### src/rtl/z80_mem_arbiter_if.sv
// Bus bundle between the Z80 memory arbiter, its two requesters and the memory array.
// The master view is the arbiter; the slave view is everything around it.
interface z80_mem_arbiter_if #(
  parameter int unsigned ADDR_W = 16,
  parameter int unsigned DATA_W = 8
);
  logic              cpu_req;
  logic              cpu_we;
  logic [ADDR_W-1:0] cpu_addr;
  logic [DATA_W-1:0] cpu_wdata;
  logic [DATA_W-1:0] cpu_rdata;
  logic              cpu_done;

  logic              dma_req;
  logic              dma_we;
  logic [ADDR_W-1:0] dma_addr;
  logic [DATA_W-1:0] dma_wdata;
  logic [DATA_W-1:0] dma_rdata;
  logic              dma_done;

  logic              MREQ_L;
  logic              RD_L;
  logic              WR_L;
  logic [ADDR_W-1:0] mem_addr;
  logic [DATA_W-1:0] mem_wdata;
  logic              mem_wdata_oe;
  logic [DATA_W-1:0] mem_rdata;

  logic              busy;
  logic              gnt_dma;

  modport master (
    input  cpu_req, cpu_we, cpu_addr, cpu_wdata,
    output cpu_rdata, cpu_done,
    input  dma_req, dma_we, dma_addr, dma_wdata,
    output dma_rdata, dma_done,
    output MREQ_L, RD_L, WR_L, mem_addr, mem_wdata, mem_wdata_oe,
    input  mem_rdata,
    output busy, gnt_dma
  );

  modport slave (
    output cpu_req, cpu_we, cpu_addr, cpu_wdata,
    input  cpu_rdata, cpu_done,
    output dma_req, dma_we, dma_addr, dma_wdata,
    input  dma_rdata, dma_done,
    input  MREQ_L, RD_L, WR_L, mem_addr, mem_wdata, mem_wdata_oe,
    output mem_rdata,
    input  busy, gnt_dma
  );
endinterface

### src/rtl/z80_mem_arbiter.sv
// Shares one Z80 memory port between CPU and DMA with round-robin grant and a fixed
// ADDR / ACCESS(+wait) / FINISH bus cycle. Outputs are registered from the next state.
module z80_mem_arbiter #(
  parameter int unsigned ADDR_W      = 16,
  parameter int unsigned DATA_W      = 8,
  parameter int unsigned WAIT_CYCLES = 1
) (
  input logic               clk,
  input logic               rst,
  z80_mem_arbiter_if.master bus
);
  localparam int unsigned CNT_W = 4;
  localparam logic [CNT_W-1:0] WAIT_LAST = CNT_W'(WAIT_CYCLES);

  typedef enum logic [1:0] {IDLE, ADDR, ACCESS, FINISH} state_e;

  state_e            state_q, state_d;
  logic [CNT_W-1:0]  cnt_q, cnt_d;
  logic              own_we_q, own_we_d;
  logic              gnt_dma_q, gnt_dma_d;
  logic              last_dma_q, last_dma_d;
  logic              mreq_q, mreq_d;
  logic              rd_q, rd_d;
  logic              wr_q, wr_d;
  logic [ADDR_W-1:0] mem_addr_q, mem_addr_d;
  logic [DATA_W-1:0] mem_wdata_q, mem_wdata_d;
  logic              oe_q, oe_d;
  logic [DATA_W-1:0] cpu_rdata_q, cpu_rdata_d;
  logic [DATA_W-1:0] dma_rdata_q, dma_rdata_d;
  logic              cpu_done_q, cpu_done_d;
  logic              dma_done_q, dma_done_d;
  logic              busy_q, busy_d;

  // Winner selection: the requester not served last wins a tie.
  logic              pick_dma;
  logic              win_we;
  logic [ADDR_W-1:0] win_addr;
  logic [DATA_W-1:0] win_wdata;

  assign pick_dma  = bus.dma_req && (!bus.cpu_req || !last_dma_q);
  assign win_we    = pick_dma ? bus.dma_we    : bus.cpu_we;
  assign win_addr  = pick_dma ? bus.dma_addr  : bus.cpu_addr;
  assign win_wdata = pick_dma ? bus.dma_wdata : bus.cpu_wdata;

  always_ff @(posedge clk or posedge rst) begin
    if (rst) begin
      state_q     <= IDLE;
      cnt_q       <= '0;
      own_we_q    <= 1'b0;
      gnt_dma_q   <= 1'b0;
      last_dma_q  <= 1'b1;
      mreq_q      <= 1'b1;
      rd_q        <= 1'b1;
      wr_q        <= 1'b1;
      mem_addr_q  <= '0;
      mem_wdata_q <= '0;
      oe_q        <= 1'b0;
      cpu_rdata_q <= '0;
      dma_rdata_q <= '0;
      cpu_done_q  <= 1'b0;
      dma_done_q  <= 1'b0;
      busy_q      <= 1'b0;
    end else begin
      state_q     <= state_d;
      cnt_q       <= cnt_d;
      own_we_q    <= own_we_d;
      gnt_dma_q   <= gnt_dma_d;
      last_dma_q  <= last_dma_d;
      mreq_q      <= mreq_d;
      rd_q        <= rd_d;
      wr_q        <= wr_d;
      mem_addr_q  <= mem_addr_d;
      mem_wdata_q <= mem_wdata_d;
      oe_q        <= oe_d;
      cpu_rdata_q <= cpu_rdata_d;
      dma_rdata_q <= dma_rdata_d;
      cpu_done_q  <= cpu_done_d;
      dma_done_q  <= dma_done_d;
      busy_q      <= busy_d;
    end
  end

  // Next state plus look-ahead output values, so each registered output lines up with its state.
  always_comb begin
    state_d     = state_q;
    cnt_d       = cnt_q;
    own_we_d    = own_we_q;
    gnt_dma_d   = gnt_dma_q;
    last_dma_d  = last_dma_q;
    mreq_d      = mreq_q;
    rd_d        = rd_q;
    wr_d        = wr_q;
    mem_addr_d  = mem_addr_q;
    mem_wdata_d = mem_wdata_q;
    oe_d        = oe_q;
    cpu_rdata_d = cpu_rdata_q;
    dma_rdata_d = dma_rdata_q;
    cpu_done_d  = 1'b0;
    dma_done_d  = 1'b0;
    busy_d      = busy_q;

    unique case (state_q)
      IDLE: begin
        busy_d = 1'b0;
        if (bus.cpu_req || bus.dma_req) begin
          state_d    = ADDR;
          cnt_d      = '0;
          gnt_dma_d  = pick_dma;
          own_we_d   = win_we;
          mem_addr_d = win_addr;
          mreq_d     = 1'b0;
          busy_d     = 1'b1;
          if (win_we) begin
            mem_wdata_d = win_wdata;
            oe_d        = 1'b1;
          end
        end
      end
      ADDR: begin
        state_d = ACCESS;
        rd_d    = own_we_q;
        wr_d    = !own_we_q;
      end
      ACCESS: begin
        if (cnt_q == WAIT_LAST) begin
          state_d = FINISH;
          mreq_d  = 1'b1;
          rd_d    = 1'b1;
          wr_d    = 1'b1;
          oe_d    = 1'b0;
          if (gnt_dma_q) dma_done_d = 1'b1;
          else           cpu_done_d = 1'b1;
          if (!own_we_q) begin
            if (gnt_dma_q) dma_rdata_d = bus.mem_rdata;
            else           cpu_rdata_d = bus.mem_rdata;
          end
        end else begin
          cnt_d = cnt_q + CNT_W'(1);
        end
      end
      FINISH: begin
        state_d    = IDLE;
        busy_d     = 1'b0;
        last_dma_d = gnt_dma_q;
      end
      default: state_d = IDLE;
    endcase
  end

  assign bus.MREQ_L       = mreq_q;
  assign bus.RD_L         = rd_q;
  assign bus.WR_L         = wr_q;
  assign bus.mem_addr     = mem_addr_q;
  assign bus.mem_wdata    = mem_wdata_q;
  assign bus.mem_wdata_oe = oe_q;
  assign bus.cpu_rdata    = cpu_rdata_q;
  assign bus.dma_rdata    = dma_rdata_q;
  assign bus.cpu_done     = cpu_done_q;
  assign bus.dma_done     = dma_done_q;
  assign bus.busy         = busy_q;
  assign bus.gnt_dma      = gnt_dma_q;
endmodule

### src/flat_wrapper.sv
// flat-port wrapper written by rule: the top's interface ports become plain ports
module z80_mem_arbiter_flat 
#(
  parameter int unsigned ADDR_W      = 16,
  parameter int unsigned DATA_W      = 8,
  parameter int unsigned WAIT_CYCLES = 1
)
  (clk, rst, bus_cpu_req, bus_cpu_we, bus_cpu_addr, bus_cpu_wdata, bus_cpu_rdata, bus_cpu_done, bus_dma_req, bus_dma_we, bus_dma_addr, bus_dma_wdata, bus_dma_rdata, bus_dma_done, bus_MREQ_L, bus_RD_L, bus_WR_L, bus_mem_addr, bus_mem_wdata, bus_mem_wdata_oe, bus_mem_rdata, bus_busy, bus_gnt_dma);
  z80_mem_arbiter_if #(.ADDR_W(ADDR_W), .DATA_W(DATA_W)) bus_i ();
  input logic clk;
  input logic rst;
  input wire logic [$bits(bus_i.cpu_req)-1:0] bus_cpu_req;
  input wire logic [$bits(bus_i.cpu_we)-1:0] bus_cpu_we;
  input wire logic [$bits(bus_i.cpu_addr)-1:0] bus_cpu_addr;
  input wire logic [$bits(bus_i.cpu_wdata)-1:0] bus_cpu_wdata;
  output wire logic [$bits(bus_i.cpu_rdata)-1:0] bus_cpu_rdata;
  output wire logic [$bits(bus_i.cpu_done)-1:0] bus_cpu_done;
  input wire logic [$bits(bus_i.dma_req)-1:0] bus_dma_req;
  input wire logic [$bits(bus_i.dma_we)-1:0] bus_dma_we;
  input wire logic [$bits(bus_i.dma_addr)-1:0] bus_dma_addr;
  input wire logic [$bits(bus_i.dma_wdata)-1:0] bus_dma_wdata;
  output wire logic [$bits(bus_i.dma_rdata)-1:0] bus_dma_rdata;
  output wire logic [$bits(bus_i.dma_done)-1:0] bus_dma_done;
  output wire logic [$bits(bus_i.MREQ_L)-1:0] bus_MREQ_L;
  output wire logic [$bits(bus_i.RD_L)-1:0] bus_RD_L;
  output wire logic [$bits(bus_i.WR_L)-1:0] bus_WR_L;
  output wire logic [$bits(bus_i.mem_addr)-1:0] bus_mem_addr;
  output wire logic [$bits(bus_i.mem_wdata)-1:0] bus_mem_wdata;
  output wire logic [$bits(bus_i.mem_wdata_oe)-1:0] bus_mem_wdata_oe;
  input wire logic [$bits(bus_i.mem_rdata)-1:0] bus_mem_rdata;
  output wire logic [$bits(bus_i.busy)-1:0] bus_busy;
  output wire logic [$bits(bus_i.gnt_dma)-1:0] bus_gnt_dma;
  assign bus_i.cpu_req = bus_cpu_req;
  assign bus_i.cpu_we = bus_cpu_we;
  assign bus_i.cpu_addr = bus_cpu_addr;
  assign bus_i.cpu_wdata = bus_cpu_wdata;
  assign bus_cpu_rdata = bus_i.cpu_rdata;
  assign bus_cpu_done = bus_i.cpu_done;
  assign bus_i.dma_req = bus_dma_req;
  assign bus_i.dma_we = bus_dma_we;
  assign bus_i.dma_addr = bus_dma_addr;
  assign bus_i.dma_wdata = bus_dma_wdata;
  assign bus_dma_rdata = bus_i.dma_rdata;
  assign bus_dma_done = bus_i.dma_done;
  assign bus_MREQ_L = bus_i.MREQ_L;
  assign bus_RD_L = bus_i.RD_L;
  assign bus_WR_L = bus_i.WR_L;
  assign bus_mem_addr = bus_i.mem_addr;
  assign bus_mem_wdata = bus_i.mem_wdata;
  assign bus_mem_wdata_oe = bus_i.mem_wdata_oe;
  assign bus_i.mem_rdata = bus_mem_rdata;
  assign bus_busy = bus_i.busy;
  assign bus_gnt_dma = bus_i.gnt_dma;
  z80_mem_arbiter #(.ADDR_W(ADDR_W), .DATA_W(DATA_W), .WAIT_CYCLES(WAIT_CYCLES)) u_core (.clk(clk), .rst(rst), .bus(bus_i));
endmodule
### config.mk
export PLATFORM = asap7
export DESIGN_NAME = z80_mem_arbiter_flat
export DESIGN_NICKNAME = d
export VERILOG_FILES = /design/src/rtl/z80_mem_arbiter_if.sv /design/src/rtl/z80_mem_arbiter.sv /design/src/flat_wrapper.sv
export SDC_FILE = /design/constraint.sdc
export NUM_CORES = 1
export LEC_CHECK = 0
export ABC_AREA = 0
export BUFFER_PORTS_ARGS = -buffer_cell BUFx4_ASAP7_75t_R
export CORE_UTILIZATION = 55
export CORNER = BC
export CTS_CLUSTER_SIZE = 12
export DETAILED_ROUTE_END_ITERATION = 8
export PLACE_DENSITY = 0.86
export SETUP_SLACK_MARGIN = 40.0
export SLEW_MARGIN = 20
export SYNTH_ARGS = -nofsm -noshare
export SYNTH_HDL_FRONTEND = slang
export SYNTH_SLANG_ARGS = --single-unit
export TNS_END_PERCENT = 5
### constraint.sdc
# times in ps, capacitances in fF
create_clock -name clk -period 410 [get_ports clk]
set_input_delay 41 -clock clk [delete_from_list [all_inputs] [get_ports clk]]
set_output_delay 41 -clock clk [all_outputs]
set_load 5 [all_outputs]
### asap7_excerpts/config.mk
# Some lines of asap7/config.mk
# The design's config.mk overrides what is set with ?=.
export DONT_USE_CELLS          = *x1p*_ASAP7* *xp*_ASAP7*
export DONT_USE_CELLS          += SDF* ICG*
export IO_PLACER_H             ?= M4
export IO_PLACER_V             ?= M5
export PLACE_DENSITY ?= 0.60
export MIN_ROUTING_LAYER       ?= M2
export MIN_CLK_ROUTING_LAYER   ?= M4
export MAX_ROUTING_LAYER       ?= M7
### asap7_excerpts/tech.lef
# Some lines of asap7/lef/asap7_tech_1x_201209.lef
LAYER M1
  TYPE ROUTING ;
  DIRECTION VERTICAL ;
  PITCH 0.036 ;
  WIDTH 0.018 ;
END M1
LAYER M2
  TYPE ROUTING ;
  DIRECTION HORIZONTAL ;
  WIDTH 0.018 ;
  PITCH 0.045 0.036 ;
END M2
LAYER M3
  TYPE ROUTING ;
  DIRECTION VERTICAL ;
  PITCH 0.036 ;
  WIDTH 0.018 ;
END M3
LAYER M4
  TYPE ROUTING ;
  DIRECTION HORIZONTAL ;
  PITCH 0.048 ;
  WIDTH 0.024 ;
END M4
LAYER M5
  TYPE ROUTING ;
  DIRECTION VERTICAL ;
  PITCH 0.048 ;
  WIDTH 0.024 ;
END M5
LAYER M6
  TYPE ROUTING ;
  DIRECTION HORIZONTAL ;
  PITCH 0.064 ;
  WIDTH 0.032 ;
END M6
LAYER M7
  TYPE ROUTING ;
  DIRECTION VERTICAL ;
  PITCH 0.064 ;
  WIDTH 0.032 ;
  TYPE ROUTING ;
  DIRECTION VERTICAL ;
END M7
# Some lines of asap7/lef/asap7sc7p5t_28_R_1x_220121a.lef
SITE asap7sc7p5t
  CLASS CORE ;
  SIZE 0.054 BY 0.270 ;
END asap7sc7p5t
### asap7_excerpts/setRC.tcl
# Some lines of asap7/setRC.tcl
# Resistance in kohm and capacitance in fF, per um of wire. Final timing uses extracted values instead.
set_layer_rc -layer M2 -resistance 4.62311E-02 -capacitance 1.84542E-01
set_layer_rc -layer M3 -resistance 3.63251E-02 -capacitance 1.53955E-01
set_layer_rc -layer M4 -resistance 2.03083E-02 -capacitance 1.89434E-01
set_layer_rc -layer M5 -resistance 1.93005E-02 -capacitance 1.71593E-01
set_layer_rc -layer M6 -resistance 1.18619E-02 -capacitance 1.76146E-01
set_layer_rc -layer M7 -resistance 1.25311E-02 -capacitance 1.47030E-01
set_wire_rc -signal -resistance 3.23151E-02 -capacitance 1.73323E-01
set_wire_rc -clock -resistance 5.13971E-02 -capacitance 1.44549E-01
### asap7_excerpts/cells.lib
/* Parts of the Liberty data used for synthesis and timing (excerpt, values as in the source). It
   holds, for a selection of cell families, the type with the most instances after synthesis (run
   1). Some cells of the worst setup path after layout (run 1) are included. Delay tables are given
   for some arcs of that path. The other tables are samples, cut to their first index points. All
   files have the units and conditions of the first. Everything else is left out. */
/* asap7/lib/NLDM/asap7sc7p5t_AO_RVT_FF_nldm_211120.lib.gz */
library (asap7sc7p5t_AO_RVT_FF_nldm_211120) {
  delay_model : table_lookup;
  capacitive_load_unit (1,ff);
  leakage_power_unit : "1pW";
  time_unit : "1ps";
  voltage_unit : "1V";
  nom_temperature : 0;
  nom_voltage : 0.77;
  operating_conditions (PVT_0P77V_0C) {
    process : 1;
    temperature : 0;
    voltage : 0.77;
  }
  lu_table_template (delay_template_7x7_x1) {
    variable_1 : input_net_transition;
    variable_2 : total_output_net_capacitance;
  }
  cell (AO211x2_ASAP7_75t_R) {
    area : 0.23328;
    pin (Y) {
      direction : output;
      function : "(A1 * A2) + (B) + (C)";
      timing () {
        related_pin : "A1";
        timing_sense : positive_unate;
        timing_type : combinational;
        cell_rise (delay_template_7x7_x1) {
          index_1 ("5, 10, 20, 40, 80, 160, 320");
          index_2 ("1.44, 2.88, 5.76, 11.52, 23.04, 46.08, 92.16");
          values ( \
            "20.6643, 23.3756, 27.951, 36.0845, 51.555, 82.0846, 142.919", \
            "21.9543, 24.679, 29.2505, 37.3836, 52.8594, 83.3849, 144.219", \
            "24.9326, 27.627, 32.1979, 40.3299, 55.8024, 86.3276, 147.162", \
            "30.0757, 32.8025, 37.4103, 45.5674, 61.0224, 91.549, 152.391", \
            "37.5559, 40.2999, 44.9168, 53.1337, 68.7314, 99.3208, 160.133", \
            "48.0627, 51.0278, 55.7505, 63.9473, 79.4922, 110.321, 171.168", \
            "63.0897, 66.408, 71.4269, 79.835, 95.2807, 125.845, 187.06" \
          );
        }
      }
    }
    pin (A1) {
      direction : input;
      capacitance : 0.99904;
      rise_capacitance : 0.983469;
      fall_capacitance : 0.99904;
    }
    pin (A2) {
      direction : input;
      capacitance : 0.946684;
      rise_capacitance : 0.937693;
      fall_capacitance : 0.946684;
    }
    pin (B) {
      direction : input;
      capacitance : 0.903784;
      rise_capacitance : 0.888468;
      fall_capacitance : 0.903784;
    }
    pin (C) {
      direction : input;
      capacitance : 0.944065;
      rise_capacitance : 0.944065;
      fall_capacitance : 0.942056;
    }
  }
  cell (AO21x1_ASAP7_75t_R) {
    area : 0.08748;
    leakage_power () {
      value : 82.0151;
    }
    pin (Y) {
      direction : output;
      function : "(A1 * A2) + (B)";
    }
    pin (A1) {
      direction : input;
      capacitance : 0.620008;
      rise_capacitance : 0.620008;
      fall_capacitance : 0.611597;
    }
    pin (A2) {
      direction : input;
      capacitance : 0.634173;
      rise_capacitance : 0.634173;
      fall_capacitance : 0.634001;
    }
    pin (B) {
      direction : input;
      capacitance : 0.634463;
      rise_capacitance : 0.626818;
      fall_capacitance : 0.634463;
    }
  }
}
/* asap7/lib/NLDM/asap7sc7p5t_INVBUF_RVT_FF_nldm_220122.lib.gz */
library (asap7sc7p5t_INVBUF_RVT_FF_nldm_211120) {
  cell (INVx1_ASAP7_75t_R) {
    area : 0.04374;
    leakage_power () {
      value : 32.6162;
    }
    pin (Y) {
      direction : output;
      function : "!A";
    }
    pin (A) {
      direction : input;
      capacitance : 0.683716;
      rise_capacitance : 0.683678;
      fall_capacitance : 0.683716;
    }
  }
}
/* asap7/lib/NLDM/asap7sc7p5t_OA_RVT_FF_nldm_211120.lib.gz */
library (asap7sc7p5t_OA_RVT_FF_nldm_211120) {
  lu_table_template (delay_template_7x7_x1) {
    variable_1 : input_net_transition;
    variable_2 : total_output_net_capacitance;
  }
  power_lut_template (power_template_7x7_x1) {
    variable_1 : input_transition_time;
    variable_2 : total_output_net_capacitance;
  }
  cell (OA21x2_ASAP7_75t_R) {
    area : 0.10206;
    leakage_power () {
      value : 118.393;
    }
    pin (Y) {
      direction : output;
      function : "(A1 * B) + (A2 * B)";
      internal_power () {
        related_pin : "B";
        when : "(!A1 * A2)";
        rise_power (power_template_7x7_x1) {
          index_1 ("5, 10");
          index_2 ("1.44, 2.88, 5.76");
          values ( \
            "0.2211, 0.231332, 0.242734", \
            "0.215092, 0.224645, 0.236653" \
          );
        }
      }
    }
    pin (A1) {
      direction : input;
      capacitance : 0.618357;
      rise_capacitance : 0.61012;
      fall_capacitance : 0.618357;
    }
    pin (A2) {
      direction : input;
      capacitance : 0.64849;
      rise_capacitance : 0.64849;
      fall_capacitance : 0.648421;
    }
    pin (B) {
      direction : input;
      capacitance : 0.636321;
      rise_capacitance : 0.636321;
      fall_capacitance : 0.629252;
    }
  }
  cell (OAI21x1_ASAP7_75t_R) {
    area : 0.11664;
    pin (Y) {
      direction : output;
      function : "(!A1 * !A2) + (!B)";
      timing () {
        related_pin : "A1";
        timing_sense : negative_unate;
        timing_type : combinational;
        cell_rise (delay_template_7x7_x1) {
          index_1 ("5, 10, 20, 40, 80, 160, 320");
          index_2 ("0.72, 1.44, 2.88, 5.76, 11.52, 23.04, 46.08");
          values ( \
            "7.6241, 9.54004, 13.247, 20.5936, 35.1885, 64.3767, 122.719", \
            "9.12952, 11.0154, 14.7337, 22.0504, 36.7651, 65.9289, 124.215", \
            "11.6419, 13.9745, 17.9575, 25.3339, 39.8842, 68.9281, 127.262", \
            "15.0582, 18.0923, 23.2044, 31.831, 46.4458, 75.3441, 133.735", \
            "19.9028, 23.8258, 30.5066, 41.588, 58.9753, 88.3953, 146.111", \
            "27.3357, 32.2726, 40.6349, 55.1452, 78.124, 113.971, 172.629", \
            "39.0794, 45.3435, 56.0742, 74.0835, 104.022, 150.002, 223.298" \
          );
        }
      }
    }
    pin (A1) {
      direction : input;
      capacitance : 1.23921;
      rise_capacitance : 1.23921;
      fall_capacitance : 1.22492;
    }
    pin (A2) {
      direction : input;
      capacitance : 1.07892;
      rise_capacitance : 1.07761;
      fall_capacitance : 1.07892;
    }
    pin (B) {
      direction : input;
      capacitance : 1.37889;
      rise_capacitance : 1.37827;
      fall_capacitance : 1.37889;
    }
  }
}
/* asap7/lib/NLDM/asap7sc7p5t_SEQ_RVT_FF_nldm_220123.lib */
library (asap7sc7p5t_SEQ_RVT_FF_nldm_220123) {
  lu_table_template (delay_template_7x7) {
    variable_1 : input_net_transition;
    variable_2 : total_output_net_capacitance;
  }
  power_lut_template (passive_power_template_7x1) {
    variable_1 : input_transition_time;
  }
  cell (DFFASRHQNx1_ASAP7_75t_R) {
    area : 0.37908;
    leakage_power () {
      value : 190.671;
    }
    pin (QN) {
      direction : output;
      function : "IQN";
      timing () {
        related_pin : "CLK";
        timing_sense : non_unate;
        timing_type : rising_edge;
        cell_fall (delay_template_7x7) {
          index_1 ("5, 10, 20, 40, 80, 160, 320");
          index_2 ("0.72, 1.44, 2.88, 5.76, 11.52, 23.04, 46.08");
          values ( \
            "36.5224, 40.4407, 46.7566, 56.3899, 71.9257, 99.6584, 153.253", \
            "38.0546, 41.9779, 48.2945, 57.9249, 73.4601, 101.169, 154.744", \
            "40.8568, 44.7739, 51.0991, 60.73, 76.2625, 103.966, 157.508", \
            "45.0069, 48.9207, 55.2367, 64.8754, 80.4174, 108.155, 161.747", \
            "50.5199, 54.4289, 60.7485, 70.3828, 85.9414, 113.695, 167.257", \
            "57.7569, 61.6462, 67.9493, 77.5765, 93.1119, 120.851, 174.49", \
            "66.8251, 70.6945, 76.9778, 86.5942, 102.135, 129.85, 183.41" \
          );
        }
      }
    }
    pin (CLK) {
      direction : input;
      capacitance : 0.503152;
      rise_capacitance : 0.503152;
      fall_capacitance : 0.502958;
      internal_power () {
        when : "(!D * !RESETN * !SETN * !QN)";
        rise_power (passive_power_template_7x1) {
          index_1 ("5, 10");
          values ( \
            "0.3345, 0.32966" \
          );
        }
      }
    }
    pin (D) {
      direction : input;
      capacitance : 0.623429;
      rise_capacitance : 0.623429;
      fall_capacitance : 0.620511;
    }
    pin (RESETN) {
      direction : input;
      capacitance : 0.802909;
      rise_capacitance : 0.802909;
      fall_capacitance : 0.800303;
    }
    pin (SETN) {
      direction : input;
      capacitance : 1.16446;
      rise_capacitance : 1.16211;
      fall_capacitance : 1.16446;
    }
    ff (IQN,IQNN) {
      clear : "!SETN";
      clocked_on : "CLK";
      next_state : "!D";
      preset : "!RESETN";
    }
  }
}
---- Yosys cells after proc, flatten, opt, wreduce, memory -nomap -nowiden ----
Cells that the tools add are included.
word-level totals
  input port bits ......................... 62
  word-level logic and storage cells ...... 72
  bits in registers ....................... 56
operators by class
  add/sub/neg operators ................... 1
  reductions and logical operators ........ 19
  bitwise gates (word level) .............. 2
  multiplexer cells ....................... 26
  equality and inequality tests ........... 8
operators by type and width
  cell                                                 number
  two-way mux 16 bit                                   1
  two-way mux 1 bit                                    13
  AND reduction 4 bit                                  3
  one-hot mux 1 bit (2 select lines)                   5
  AND reduction 3 bit                                  3
  two-way mux 4 bit                                    2
  two-way mux 8 bit                                    1
  one-hot mux 2 bit (4 select lines)                   1
  one-hot mux 4 bit (2 select lines)                   1
  != test 2 x 1 -> 1 bit, second input constant        3
  AND reduction 2 bit                                  3
  nonzero test 2 bit                                   3
  adder 4 x 1 -> 4 bit, second input constant          1
  equality test 2 bit, second input constant           2
  equality test 4 x 1 -> 1 bit, second input constant  1
  two-way mux 2 bit                                    2
  zero test 1 bit                                      3
  equality test 2 x 1 -> 1 bit, second input constant  1
  zero test 2 bit                                      1
  logical OR 1 bit                                     2
  != test 2 bit, second input constant                 1
  inverter 1 bit                                       2
  logical AND 1 bit                                    1

---- Depth between registers and ports, before layout ----
Gate-level depths: netlist (run 1).
  depth in word-level cells ............... 7
  mapped depth ............................ 6
  gate-level depth less buffers ........... 4

---- Worst setup path before layout (run 1) ----
No wires, ideal clock.
  kind .................................... register -> register
  start ................................... register u_core.gnt_dma_q, in the netlist u_core.bus.gnt_dma
  end ..................................... register u_core.dma_rdata_q[0], in the netlist u_core.bus.dma_rdata[0]
  arrival time ............................ 157.2 ps
  path slack .............................. 238.1 ps
  clock period less this slack ............ 171.9 ps
  stages on the path, launching flop included .. 6
  setup time .............................. 14.7 ps
  path through ............................ DFFASRHQNx1 -> INVx1 -> AND5x1 -> BUFx6f -> AO21x1 -> OA21x2
on the way
  word-level cells in the longest chain between the ends .. 1
RTL lines
  what                                  RTL line               source
  start, declared                       z80_mem_arbiter.sv:20  logic gnt_dma_q, gnt_dma_d;
  start signal, assigned                z80_mem_arbiter.sv:67  gnt_dma_q <= gnt_dma_d;
  AND reduction 4 bit (no source line)  --
  end signal, assigned                  z80_mem_arbiter.sv:76  dma_rdata_q <= dma_rdata_d;
  end, declared                         z80_mem_arbiter.sv:29  logic [DATA_W-1:0] dma_rdata_q, dma_rdata_d;
No other way between the ends.
A chain may end at the register's enable or synchronous reset.

---- Final worst setup path (run 1) ----
  start ................................... register u_core.last_dma_q
  end ..................................... register u_core.mem_wdata_q[3], in the netlist u_core.bus.mem_wdata[3]
on the way
  word-level cells in the longest chain between the ends .. 5
  elaborated cells between the ends (all ways) .. 6
  classes of those cells .................. mux: 2; reduce/logical: 4
RTL lines
  what                                  RTL line               source
  start, declared                       z80_mem_arbiter.sv:21  logic last_dma_q, last_dma_d;
  start signal, assigned                z80_mem_arbiter.sv:68  last_dma_q <= last_dma_d;
  zero test 1 bit (*)                   z80_mem_arbiter.sv:40  assign pick_dma = bus.dma_req && (!bus.cpu_req || !last_dma_q);
  logical OR 1 bit (*)                  z80_mem_arbiter.sv:40
  logical AND 1 bit (*)                 z80_mem_arbiter.sv:40
  two-way mux 1 bit                     z80_mem_arbiter.sv:41  assign win_we = pick_dma ? bus.dma_we : bus.cpu_we;
  AND reduction 3 bit (no source line)  --
  end signal, assigned                  z80_mem_arbiter.sv:73  mem_wdata_q <= mem_wdata_d;
  end, declared                         z80_mem_arbiter.sv:26  logic [DATA_W-1:0] mem_wdata_q, mem_wdata_d;
Mark *: on every way between the ends. The rest lies on a longest branch, timed or not.

---- The excerpt's cells in the synthesized netlist (run 1) ----
instances and area
  cell                           number  total area (um2)
  INVx1                          57      2.493
  DFFASRHQNx1                    56      21.228
  OA21x2                         34      3.470
  AO21x1                         32      2.799
  OAI21x1                        4       0.467
  AO211x2                        1       0.233
  types not in the excerpt (23)  107     11.343
  all cells                      291     42.034

---- Cell delays on the worst setup path of the routed design (run 1) ----
With extracted wires. A load is pins plus wire; the timer also models wire resistance, so a delay can differ from the table's value at that load.
start of the path
  kind .................................... register -> register
  launch clock arrival .................... 43.2 ps
arc by arc
  cell         timing arc  edges         input wire delay (ps)  input slew (ps)  fanout  load (fF)  arc delay (ps)
  DFFASRHQNx1  CLK -> QN   rise -> fall  0.0                    36.3             20      14.23      84.9
  OAI21x1      A1 -> Y     fall -> rise  1.6                    84.7             28      21.22      83.8
  AO211x2      A1 -> Y     rise -> rise  3.6                    140.2            9       6.15       53.3
  AO22x1       A2 -> Y     rise -> rise  0.8                    25.4             1       0.69       21.3
end of the path
  arrival time ............................ 292.7 ps
  required time ........................... 439.5 ps
  path slack .............................. 146.8 ps

==> results of run 1 <==
==> registers in the layout, indices dropped and copies added (netlist names), 2 cells and up <==
signal,cells
u_core.bus.mem_addr,16
u_core.bus.cpu_rdata,8
u_core.bus.dma_rdata,8
u_core.bus.mem_wdata,8
u_core.cnt_q,4
u_core.state_q,2
==> kinds of logic (layout without fill, tap and decap cells) <==
| family | Yosys count | count (layout) | synth area share (%) |
|---|---|---|---|
| AO/OA/AOI/OAI | 107 | 107 | 27.1 |
| XOR/XNOR | 2 | 2 | 0.763 |
| buffers and inverters | 75 | 176 | 9.85 |
| flip-flops | 56 | 56 | 50.5 |
| other | 1 | 56 | 0.104 |
| AND/OR/NAND/NOR | 50 | 50 | 11.7 |
==> metrics by stage <==
step           total power, µW  util (%)  hold slack (ps)  setup slack (ps)
2_1_floorplan              944         -             37.0               217
3_3_place_gp              1130      74.6             38.3               152
3_5_place_dp              1140      74.6             38.7               149
4_1_cts                   1230      75.5             14.1               152
5_1_grt                   1270      75.5             11.7               135
6_report                  1230      75.5             14.5               147
==> worst min-delay path by stage <==
stage | from | end | slack (ps) | cells past startpoint
2_1_floorplan | u_core.bus.mem_wdata_oe$_DFFE_PP0P_ | u_core.bus.mem_wdata_oe$_DFFE_PP0P_ | 37 | 1
3_3_place_gp | u_core.bus.mem_wdata_oe$_DFFE_PP0P_ | u_core.bus.mem_wdata_oe$_DFFE_PP0P_ | 38 | 1
3_5_place_dp | u_core.bus.mem_wdata_oe$_DFFE_PP0P_ | u_core.bus.mem_wdata_oe$_DFFE_PP0P_ | 39 | 1
4_1_cts | bus_mem_rdata[7] | u_core.bus.dma_rdata[7]$_DFFE_PP0P_ | 14 | 2
5_1_grt | bus_mem_rdata[7] | u_core.bus.dma_rdata[7]$_DFFE_PP0P_ | 12 | 2
6_report | bus_mem_rdata[7] | u_core.bus.dma_rdata[7]$_DFFE_PP0P_ | 15 | 2
==> where the power goes <==
| part | switching, µW | total (µW) | internal [µW] |
|---|---|---|---|
| logic | 351 | 694 | 343 |
| registers | 85.2 | 435 | 349 |
| clock network | 63.3 | 98.5 | 35.2 |
| total | 499 | 1230 | 728 |
==> per-layer routing <==
metal,vias to the layer above,global-route usage [%],share of wire (%)
M7,-,0,0
M6,0,0,0
M5,0,3.02,4.4
M4,52,5.52,14
M3,240,19.0,48
M2,1686,20.2,33
M1,1215,-,-
==> critical path, stage by stage (launching register included) <==
cell and delay (ps):
DFFASRHQNx1_ASAP7_75t_R 85, OAI21x1_ASAP7_75t_R 84, AO211x2_ASAP7_75t_R 53, AO22x1_ASAP7_75t_R 21
==> layout make-up <==
class,instances,area [µm²],share of cell area [%]
inverter,58,2.60,4.57
timing repair buffer,111,11.3,19.9
tap,64,1.87,3.29
multi-input combinational,159,16.6,29.3
clock buffer,6,0.598,1.05
sequential,56,21.2,37.4
clock inverter,1,0.0875,0.154
tie,56,2.45,4.32
==> placed cells by master (no fill, tap or decap), drive strengths merged <==
cell type / count
AND2: 2
AND3: 4
AND4: 1
AND5: 1
AO21: 32
AO211: 1
AO22: 16
AOI21: 1
BUF: 117
DFFASRHQN: 56
INV: 59
NAND2: 33
NAND3: 2
NOR2: 2
OA21: 34
OA211: 19
OAI21: 4
OR3: 2
OR4: 1
OR5: 2
TIEHI: 56
XOR2: 2
==> synth_stat cells <==
master,number,area [µm²]
TIEHIx1_ASAP7_75t_R,1,0.0437
INVx1_ASAP7_75t_R,57,2.49
AND3x1_ASAP7_75t_R,3,0.262
OR3x2_ASAP7_75t_R,1,0.102
OAI21x1_ASAP7_75t_R,4,0.467
BUFx3_ASAP7_75t_R,3,0.262
OR5x1_ASAP7_75t_R,2,0.233
NOR2x1_ASAP7_75t_R,2,0.175
BUFx6f_ASAP7_75t_R,3,0.437
NAND2x1_ASAP7_75t_R,32,2.80
NAND3x1_ASAP7_75t_R,2,0.321
AO211x2_ASAP7_75t_R,1,0.233
INVx5_ASAP7_75t_R,1,0.102
NAND2x2_ASAP7_75t_R,1,0.146
AO22x1_ASAP7_75t_R,16,2.10
AND5x1_ASAP7_75t_R,1,0.117
OR4x2_ASAP7_75t_R,1,0.117
OR3x4_ASAP7_75t_R,1,0.131
AOI21x1_ASAP7_75t_R,1,0.117
OA21x2_ASAP7_75t_R,34,3.47
BUFx2_ASAP7_75t_R,10,0.729
AO21x1_ASAP7_75t_R,32,2.80
OA211x2_ASAP7_75t_R,19,2.22
XOR2x2_ASAP7_75t_R,2,0.321
DFFASRHQNx1_ASAP7_75t_R,56,21.2
BUFx4f_ASAP7_75t_R,1,0.117
AND4x2_ASAP7_75t_R,1,0.117
AND3x4_ASAP7_75t_R,1,0.204
AND2x2_ASAP7_75t_R,2,0.175
==> metrics.md, run 1 <==
| Metric | Value |
|---|---|
| Status | complete, no violations |
| Critical Path RT | 440 ps |
| HPWL Detailed | 675 µm |
| Nature of the critical path endpoint | flop |
| Critical path launch point | u_core.last_dma_q$_DFFE_PP1P_ |
| Effective utilization at floorplan | 56.0% |
| Clock insertion delay at the later pin of the skew report | 43 ps |
| Maximum number of pins on one net before global-route repair | 57 |
| Final instance area | 56.7 µm² |
| Vias per inst | 6.25 |
| Std-Cell Core Area | 75.1 µm² |
| Mean Syn Cell Area | 0.144 µm² |
| Placement-stage cell area | 56.1 µm² |
| Vias after detailed routing | 3,193 |
| Unrepaired setup endpoints after global routing | false |
| Startpoint of the worst-slack reg-to-reg timing path | u_core.last_dma_q$_DFFE_PP1P_ |
| Number of placed cells counting well taps | 504 |
| Number of buffers on the longest clock path | 2 |
| Accumulated negative setup slack | 0 ps |
| Achievable Freq | 3800 MHz |
| Number of max-slew violations in the final report | 0 |
| Number of standard cells in the layout, taps in and fillers out | 511 |
| Total DRC errors in the routed layout | 0 |
| Post-synthesis register bit count | 56 |
| Routability-driven placement congestion ratio | 0.565 |
| PD cells | 21,600 mW/mm² |
| Area of the mapped netlist | 42.0 µm² |
| Hold-fix buffer count after cts | 0 |
| Number of clock buffers inserted by TritonCTS | 5 |
| Height of the die | 10.7 µm |
| Worst R2R End | u_core.bus.mem_wdata[3]$_DFFE_PP0P_ |
| Area growth, synth to finish | 35.0% |
| Leakage | 0.0273 µW |
| Synthesized netlist cell count | 291 |
| Final-report hold violation count | 0 |
| Max IR drop VDD | 4750 µV |
| Cell variety after synth | 29 |
| Sequential-to-total area share from yosys stat | 50.5% |
| Ports | 110 |
| TritonCTS clock tree | built |
| Detailed Route WL | 861 µm |
| Clock skew | 5.19 ps |
| Final Cycle Share | 64.2% |
| Total of buffers placed on input and output ports | 109 |
| H-tree lvl count | 2 |
| Wl on M2 | 285 µm |
| Full die area | 115 µm² |
| Min-delay worst type | primary input to flop |
| DR iter-0 viols | 45 |
| Antenna Nets Post-Route | 0 |
| Filler instances | 389 |
| Final count of negative-setup-slack endpoints | 0 |
| Critical path destination | u_core.bus.mem_wdata[3]$_DFFE_PP0P_ |
| Worst-path fanout max | 28 |
| Number of placement rows | 32 |
| Die boundary width | 10.7 µm |
| M3 wire length | 413 µm |
| Mean routed wirelength per cell | 1.68 µm |
| Root Driver | BUFx2_ASAP7_75t_R |
| Via count of the first global-routing pass | 3,133 |
| CTS sink count | 56 |
| Gr usage total | 9.65% |
| Arrival time of data at the critical path endpoint | 293 ps |
| Shortest period the worst path allows | 263 ps |
| Number of antenna cells inserted | 0 |
| FF-to-FF path depth | 3 |
| CP Class | flop to flop |
| Startpoint types | flop |
| Number of nets in the layout | 509 |
| Count of synthesis-stage warnings from yosys | 1 |
| M4 WL post-DR | 124 µm |
| Fraction of final layout cells with drive strength greater than 1 | 40.9% |
| Number of resized instances in the post-cts repair step | 0 |
| Wire length of the first global-routing pass | 1.44 mm |
| Worst-margin pin slew | 140 ps |
| Setup slack, reg-to-reg | 147 ps |
| Number of setup buffers added after CTS | 0 |
| Max-capacitance violation count | 0 |
| Global-route congestion overflow total | 0 |
| Router iterations before antenna repair | 3 |
| CTS clk-pin slew, worst paths | 36 ps |
| Max-slew headroom | 56.2% |
Power figures use the tool's default switching activity.
==> run 2, diff against run 1 <==
--- a/config.mk
+++ b/config.mk
@@ -7,11 +7,11 @@
 export LEC_CHECK = 0
 export ABC_AREA = 0
 export BUFFER_PORTS_ARGS = -buffer_cell BUFx4_ASAP7_75t_R
-export CORE_UTILIZATION = 55
+export CORE_UTILIZATION = 47
 export CORNER = BC
 export CTS_CLUSTER_SIZE = 12
 export DETAILED_ROUTE_END_ITERATION = 8
-export PLACE_DENSITY = 0.86
+export PLACE_DENSITY = 0.78
 export SETUP_SLACK_MARGIN = 40.0
 export SLEW_MARGIN = 20
 export SYNTH_ARGS = -nofsm -noshare
==> constraint.sdc (replaced) <==
# times in ps, capacitances in fF
create_clock -name clk -period 219 [get_ports clk]
set_input_delay 21.9 -clock clk [delete_from_list [all_inputs] [get_ports clk]]
set_output_delay 21.9 -clock clk [all_outputs]
set_load 5 [all_outputs]
==> run 2 against run 1 <==
Compared with the run above:
- non-clock buffer count grew 21
- sequential share of layout area shrank 1.4 points
- hold slack got worse by 9.1 ps
- largest power group unchanged
- highest routed layer unchanged
==> metrics.md, run 2 (synthesis gave the netlist of run 1 again) <==
| Metric | Value |
|---|---|
| Number of flip-flops in the largest register | 16 (unchanged) |
| Cell with the largest stage delay on the worst path | DFFASRHQNx1_ASAP7_75t_R (unchanged) |
| TritonCTS clock tree | built (unchanged) |
| Arrival time of data at the critical path endpoint | 223 ps (was 293 ps) |
| CTS clk-pin slew, worst paths | 37 ps (was 36 ps) |
| Number of clock buffers inserted by TritonCTS | 5 (unchanged) |
| Antenna Nets Post-Route | 0 (unchanged) |
| Max-slew headroom | 69.7% (was 56.2%) |
| Startpoint of the worst-slack reg-to-reg timing path | u_core.state_q[1]$_DFFE_PP0P_ (was u_core.last_dma_q$_DFFE_PP1P_) |
| Vias after detailed routing | 3,278 (was 3,193) |
| Final count of negative-setup-slack endpoints | 0 (unchanged) |
| Gr usage total | 8.38% (was 9.65%) |
| Effective utilization at floorplan | 48.7% (was 56.0%) |
| Global-route congestion overflow total | 0 (unchanged) |
| Final-report hold violation count | 0 (unchanged) |
| Unrepaired setup endpoints after global routing | true (was false) |
| Clock skew | 5.73 ps (was 5.19 ps) |
| Startpoint types | flop (unchanged) |
| DR iter-0 viols | 130 (was 45) |
| Number of antenna cells inserted | 0 (unchanged) |
| Max IR drop VDD | 9830 µV (was 4750 µV) |
| Area growth, synth to finish | 40.2% (was 35.0%) |
| CTS sink count | 56 (unchanged) |
| Number of placement rows | 34 (was 32) |
| Root Driver | BUFx2_ASAP7_75t_R (unchanged) |
| Clock insertion delay at the later pin of the skew report | 44 ps (was 43 ps) |
| Final Cycle Share | 83.0% (was 64.2%) |
| Final setup slack of the worst path | 37.3 ps (was 147 ps) |
| Accumulated negative setup slack | 0 ps (unchanged) |
| Die boundary width | 11.5 µm (was 10.7 µm) |
| Routability-driven placement congestion ratio | 0.561 (was 0.565) |
| Worst-path fanout max | 8 (was 28) |
| Share of total power in combinational logic | 59.6% (was 56.6%) |
| Filler instances | 484 (was 389) |
| Net Sw Frac | 40.3% (was 40.7%) |
| Crit path largest cell delay | 60 ps (was 85 ps) |
| Full die area | 131 µm² (was 115 µm²) |
| Router iterations before antenna repair | 4 (was 3) |
| Power spent charging and discharging nets | 944 µW (was 499 µW) |
| Shortest period the worst path allows | 182 ps (was 263 ps) |
| Vias per inst | 6.10 (was 6.25) |
| Achievable Freq | 5500 MHz (was 3800 MHz) |
| Total of buffers placed on input and output ports | 109 (unchanged) |
| Internal portion of total power | 1400 µW (was 728 µW) |
| Maximum number of pins on one net before global-route repair | 57 (unchanged) |
| Top library cells by usage in the layout, fill and taps aside | BUFx4_ASAP7_75t_R, INVx1_ASAP7_75t_R, DFFASRHQNx1_ASAP7_75t_R, TIEHIx1_ASAP7_75t_R, OA21x2_ASAP7_75t_R (unchanged) |
| Std-Cell Core Area | 86.3 µm² (was 75.1 µm²) |
| Height of the die | 11.5 µm (was 10.7 µm) |
| Min-delay worst type | primary input to flop (unchanged) |
| Critical path launch point | u_core.state_q[1]$_DFFE_PP0P_ (was u_core.last_dma_q$_DFFE_PP1P_) |
| Mean routed wirelength per cell | 1.66 µm (was 1.68 µm) |
| Critical Path RT | 260 ps (was 440 ps) |
| Worst-margin pin slew | 97.0 ps (was 140 ps) |
| Status | complete, no violations (unchanged) |
| Detailed Route WL | 893 µm (was 861 µm) |
| Total DRC errors in the routed layout | 0 (unchanged) |
| HPWL Detailed | 667 µm (was 675 µm) |
| H-tree lvl count | 2 (unchanged) |
| CP Class | flop to flop (unchanged) |
| Max-capacitance violation count | 0 (unchanged) |
| Worst hold start | bus_dma_wdata[0] (was bus_mem_rdata[7]) |
| Number of buffers on the longest clock path | 2 (unchanged) |
| Leakage | 0.0291 µW (was 0.0273 µW) |
| PD cells | 39,700 mW/mm² (was 21,600 mW/mm²) |
| Clock share of power | 7.6% (was 8.0%) |
| Via count of the first global-routing pass | 3,263 (was 3,133) |
| Most common cell after layout, fill and taps aside | BUFx4_ASAP7_75t_R (unchanged) |
| Ports | 110 (unchanged) |
| Area of the multi-input gates | 16.8 µm² (was 16.6 µm²) |
| Number of max-slew violations in the final report | 0 (unchanged) |
| Proportion of power drawn by flip-flops and latches | 32.8% (was 35.4%) |
| Nature of the critical path endpoint | flop (unchanged) |
| Cells along the critical path | BUFx3 -> OR3x2 -> OR4x2 -> OA21x2 (was OAI21x1 -> AO211x2 -> AO22x1) |
| Fraction of final layout cells with drive strength greater than 1 | 44.1% (was 40.9%) |
| Number of nets in the layout | 530 (was 509) |
| FF/Latch Area | 21.2 µm² (unchanged) |
| Placement-stage worst setup slack | 18.9 ps (was 149 ps) |
| Wire length of the first global-routing pass | 1.49 mm (was 1.44 mm) |
run 2: layout make-up:
type | instances | area share, %
sequential | 56 | 36.0
tie | 56 | 4.16
timing repair buffer | 132 | 22.4
multi-input combinational | 159 | 28.5
clock buffer | 8 | 1.16
tap | 68 | 3.36
inverter | 58 | 4.40
run 2: path summary, 6_finish.rpt:
path                                                       end  slack (ps)  cells after the start
max                        u_core.bus.cpu_rdata[0]$_DFFE_PP0P_          37                      4
min                        u_core.bus.mem_wdata[0]$_DFFE_PP0P_           5                      3
max reg2reg                u_core.bus.cpu_rdata[0]$_DFFE_PP0P_          37                      4
min reg2reg                u_core.bus.mem_wdata_oe$_DFFE_PP0P_          39                      1
max in group asynchronous        u_core.last_dma_q$_DFFE_PP1P_         153                      4
min in group asynchronous  u_core.bus.cpu_rdata[0]$_DFFE_PP0P_           9                      4
run 2: per-stage QoR:
stage                     utilization, %  instances  hold slack [ps]  total power, µW  area, µm²
after floorplan                        -        346             26.8             1770       44.4
after global placement              65.7        513             38.7             2130       56.7
after detailed placement            65.7        513             38.7             2140       56.7
after CTS                           68.1        535             3.92             2340       58.7
after global routing                68.3        537             3.49             2420       58.9
final                               68.3        537             5.41             2340       58.9
run 2: power groups by stage:
stage	clock (µW)	sequential [µW]	combinational, µW
finish	179	767	1400
global route	189	779	1450
CTS	180	768	1390
detailed placement	0	790	1350
global placement	0	789	1340
floorplan	0	762	1000
run 2: metal layers:
layer	up-vias	wire [µm]	global-route usage (%)
M2	1766	316	17.6
M3	205	418	16.2
M1	1258	-	-
M7	-	0	0
M6	0	0	0
M5	0	42	2.61
M4	49	115	4.93
run 2: repair_timing:
action | CTS | global route
hold endpoints to repair | 16 | 2
resized for setup | 2 | 4
hold buffers | 8 | 1
pin swaps | 0 | 1
cloned | 0 | 0
setup endpoints to repair | 35 | 25
setup buffers | 6 | 1
run 2: critical path: cells and delay by family, from the launching register on:
family	cells	cell delay [ps]
AO/OA/AOI/OAI	1	22
buffers and inverters	1	23
flip-flops	1	60
AND/OR/NAND/NOR	2	74
==> run 3, diff against run 2 <==
--- a/config.mk
+++ b/config.mk
@@ -7,11 +7,11 @@
 export LEC_CHECK = 0
 export ABC_AREA = 0
 export BUFFER_PORTS_ARGS = -buffer_cell BUFx4_ASAP7_75t_R
-export CORE_UTILIZATION = 47
+export CORE_UTILIZATION = 52
 export CORNER = BC
 export CTS_CLUSTER_SIZE = 12
 export DETAILED_ROUTE_END_ITERATION = 8
-export PLACE_DENSITY = 0.78
+export PLACE_DENSITY = 0.82
 export SETUP_SLACK_MARGIN = 40.0
 export SLEW_MARGIN = 20
 export SYNTH_ARGS = -nofsm -noshare
==> constraint.sdc (replaced) <==
# times in ps, capacitances in fF
create_clock -name clk -period 180 [get_ports clk]
set_input_delay 18 -clock clk [delete_from_list [all_inputs] [get_ports clk]]
set_output_delay 18 -clock clk [all_outputs]
set_load 5 [all_outputs]
==> run 3 against run 2 <==
Compared with the run above:
- design area increased by 6.0%
- total power is 29% higher
- die area fell by 8.0%
- combinational power rose by 33%
- sequential share of layout area fell by 2.0 points
- critical path type unchanged
- highest routed layer unchanged
==> metrics.md, run 3 (synthesis gave the netlist of run 1 again) <==
| Metric | Value |
|---|---|
| Detailed Route WL | 990 µm (was 893 µm) |
| DR iter-0 viols | 138 (was 130) |
| Final-report hold violation count | 0 (unchanged) |
| CTS sink count | 56 (unchanged) |
| Placement-stage cell area | 57.5 µm² (was 56.7 µm²) |
| CP Class | flop to flop (unchanged) |
| Net Sw Frac | 40.9% (was 40.3%) |
| Most common cell after layout, fill and taps aside | BUFx4_ASAP7_75t_R (unchanged) |
| Antenna Nets Post-Route | 0 (unchanged) |
| Setup slack, reg-to-reg | 9 ps (was 37 ps) |
| Power spent charging and discharging nets | 1230 µW (was 944 µW) |
| Worst-path fanout max | 8 (unchanged) |
| Number of placement rows | 33 (was 34) |
| Number of buffers on the longest clock path | 2 (unchanged) |
| Critical Path RT | 212 ps (was 260 ps) |
| Std-Cell Core Area | 79.9 µm² (was 86.3 µm²) |
| Vias per inst | 6.23 (was 6.10) |
| Achievable Freq | 5830 MHz (was 5500 MHz) |
| Worst hold start | bus_cpu_wdata[7] (was bus_dma_wdata[0]) |
| Cells along the critical path | BUFx3 -> BUFx6f -> OR5x1 -> BUFx6f -> NAND2x2 -> OA21x2 (was BUFx3 -> OR3x2 -> OR4x2 -> OA21x2) |
| Height of the die | 11.0 µm (was 11.5 µm) |
| Number of flip-flops in the largest register | 16 (unchanged) |
| Clock insertion delay at the later pin of the skew report | 44 ps (about the same) |
| Max-capacitance violation count | 0 (unchanged) |
| Status | complete, no violations (unchanged) |
| H-tree lvl count | 2 (unchanged) |
| Ports | 110 (unchanged) |
| PD cells | 48,300 mW/mm² (was 39,700 mW/mm²) |
| FF-to-FF path depth | 6 (was 4) |
| Wire length of the first global-routing pass | 1.54 mm (was 1.49 mm) |
| Number of antenna cells inserted | 0 (unchanged) |
| Final count of negative-setup-slack endpoints | 0 (unchanged) |
| Root Driver | BUFx2_ASAP7_75t_R (unchanged) |
| Internal portion of total power | 1780 µW (was 1400 µW) |
| Maximum number of pins on one net before global-route repair | 31 (was 57) |
| Routability-driven placement congestion ratio | 0.572 (was 0.561) |
| CTS clk-pin slew, worst paths | 39 ps (was 37 ps) |
| Library cell appearing most often on the critical path | BUFx6f_ASAP7_75t_R |
| Leakage | 0.0322 µW (was 0.0291 µW) |
| Min-delay worst type | primary input to flop (unchanged) |
| Startpoint types | flop (unchanged) |
| Arrival time of data at the critical path endpoint | 203 ps (was 223 ps) |
| Die boundary width | 11.0 µm (was 11.5 µm) |
| Final Cycle Share | 95.2% (was 83.0%) |
| Gr usage total | 9.72% (was 8.38%) |
| Cell family contributing the most delay on the critical path | buffers and inverters (was simple AND/OR/NAND/NOR gates) |
| Area growth, synth to finish | 48.6% (was 40.2%) |
| Worst Path Buf+Inv | 3 (was 1) |
| Effective utilization at floorplan | 52.6% (was 48.7%) |
| Clock share of power | 7.1% (was 7.6%) |
| Accumulated negative setup slack | 0 ps (unchanged) |
| Global-route congestion overflow total | 0 (unchanged) |
| Max-slew headroom | 68.4% (was 69.7%) |
| Worst R2R End | u_core.bus.cpu_rdata[2]$_DFFE_PP0P_ (was u_core.bus.cpu_rdata[0]$_DFFE_PP0P_) |
| Final setup slack of the worst path | 8.57 ps (was 37.3 ps) |
| Filler instances | 397 (was 484) |
| Total DRC errors in the routed layout | 0 (unchanged) |
| Worst hold path cell count | 3 (unchanged) |
| Clock skew | 4.55 ps (was 5.73 ps) |
| Proportion of power drawn by flip-flops and latches | 31.1% (was 32.8%) |
| Mean routed wirelength per cell | 1.74 µm (was 1.66 µm) |
| Crit path largest cell delay | 49 ps (was 60 ps) |
| Total of buffers placed on input and output ports | 109 (unchanged) |
| Shortest period the worst path allows | 171 ps (was 182 ps) |
| Number of nets in the layout | 564 (was 530) |
| Hold-critical path endpoint | u_core.bus.mem_wdata[7]$_DFFE_PP0P_ (was u_core.bus.mem_wdata[0]$_DFFE_PP0P_) |
| Full die area | 121 µm² (was 131 µm²) |
| Top library cells by usage in the layout, fill and taps aside | BUFx4_ASAP7_75t_R, DFFASRHQNx1_ASAP7_75t_R, TIEHIx1_ASAP7_75t_R (was BUFx4_ASAP7_75t_R, INVx1_ASAP7_75t_R, DFFASRHQNx1_ASAP7_75t_R, TIEHIx1_ASAP7_75t_R, OA21x2_ASAP7_75t_R) |
| Router iterations before antenna repair | 2 (was 4) |
| HPWL Detailed | 705 µm (was 667 µm) |
| Placement-stage worst setup slack | 3.40 ps (was 18.9 ps) |
| Via count of the first global-routing pass | 3,333 (was 3,263) |
| Vias after detailed routing | 3,543 (was 3,278) |
| Number of clock buffers inserted by TritonCTS | 5 (unchanged) |
| Nature of the critical path endpoint | flop (unchanged) |
| Unrepaired setup endpoints after global routing | true (unchanged) |
| Worst-margin pin slew | 101 ps (was 97.0 ps) |
| Fraction of final layout cells with drive strength greater than 1 | 49.1% (was 44.1%) |
| TritonCTS clock tree | built (unchanged) |
| Final instance area | 62.4 µm² (was 58.9 µm²) |
| Startpoint of the worst-slack reg-to-reg timing path | u_core.state_q[1]$_DFFE_PP0P_ (unchanged) |
| Max IR drop VDD | 13,300 µV (was 9830 µV) |
| Number of max-slew violations in the final report | 0 (unchanged) |
| Cell with the largest stage delay on the worst path | DFFASRHQNx1_ASAP7_75t_R (unchanged) |
| Share of total power in combinational logic | 61.8% (was 59.6%) |
-- run 3: how the worst max path moves through the flow --
stage                                         startpoint                                  end  slack, ps  cells after the start
after floorplan              u_core.cnt_q[1]$_DFFE_PP0P_  u_core.bus.dma_rdata[0]$_DFFE_PP0P_         16                      5
after global placement     u_core.state_q[1]$_DFFE_PP0P_          u_core.cnt_q[1]$_DFFE_PP0P_          7                      5
after detailed placement   u_core.state_q[1]$_DFFE_PP0P_          u_core.cnt_q[1]$_DFFE_PP0P_          3                      5
after CTS                  u_core.state_q[0]$_DFFE_PP0P_  u_core.bus.cpu_rdata[6]$_DFFE_PP0P_          9                      6
after global routing      u_core.bus.gnt_dma$_DFFE_PP0P_                          bus_gnt_dma          7                      2
final                      u_core.state_q[1]$_DFFE_PP0P_  u_core.bus.cpu_rdata[2]$_DFFE_PP0P_          9                      6
-- run 3: routing by layer --
metal	up-vias	GRT usage [%]	wire length (µm)
M4	57	4.49	131
M5	0	3.37	47
M3	266	19.7	492
M7	-	0	0
M6	0	0	0
M1	1330	-	-
M2	1890	20.2	318
-- run 3: tightest hold or removal path, cell delays in order --
cell                delay [ps]
BUFx4_ASAP7_75t_R           15
AO22x1_ASAP7_75t_R          15
AO22x1_ASAP7_75t_R          14
-- run 3: repair_timing --
item                                    CTS  global route
gates cloned                              3             1
hold buffers                             15            13
pin swaps                                 4             2
gates resized for setup                  16             2
endpoints found under the setup margin   91           102
setup buffers                             8             3
hold endpoints to repair                 46            18
-- run 3: power groups by stage --
stage / logic, µW / clock network [µW] / registers, µW
after floorplan: 1230 / 0 / 927
after global placement: 1680 / 0 / 949
after detailed placement: 1700 / 0 / 951
after CTS: 1830 / 211 / 939
after global routing: 1930 / 226 / 951
final: 1860 / 213 / 938
-- run 3: final cells by class --
type / count / area (µm²) / area share, %
tie: 56 / 2.45 / 3.92
inverter: 58 / 2.62 / 4.20
clock inverter: 3 / 0.277 / 0.444
multi-input combinational: 160 / 17.3 / 27.8
tap: 66 / 1.92 / 3.08
timing repair buffer: 165 / 16.2 / 26.0
sequential: 56 / 21.2 / 34.0
clock buffer: 5 / 0.365 / 0.584
-- run 3: per-stage QoR --
step	utilization, %	hold WS (ps)	instances	power, µW
after global routing	78.2	-0.0733	569	3100
after global placement	72.0	38.3	518	2630
final	78.2	1.23	569	3010
after detailed placement	72.0	40.6	518	2650
after floorplan	-	22.9	346	2150
after CTS	76.3	0.308	552	2980
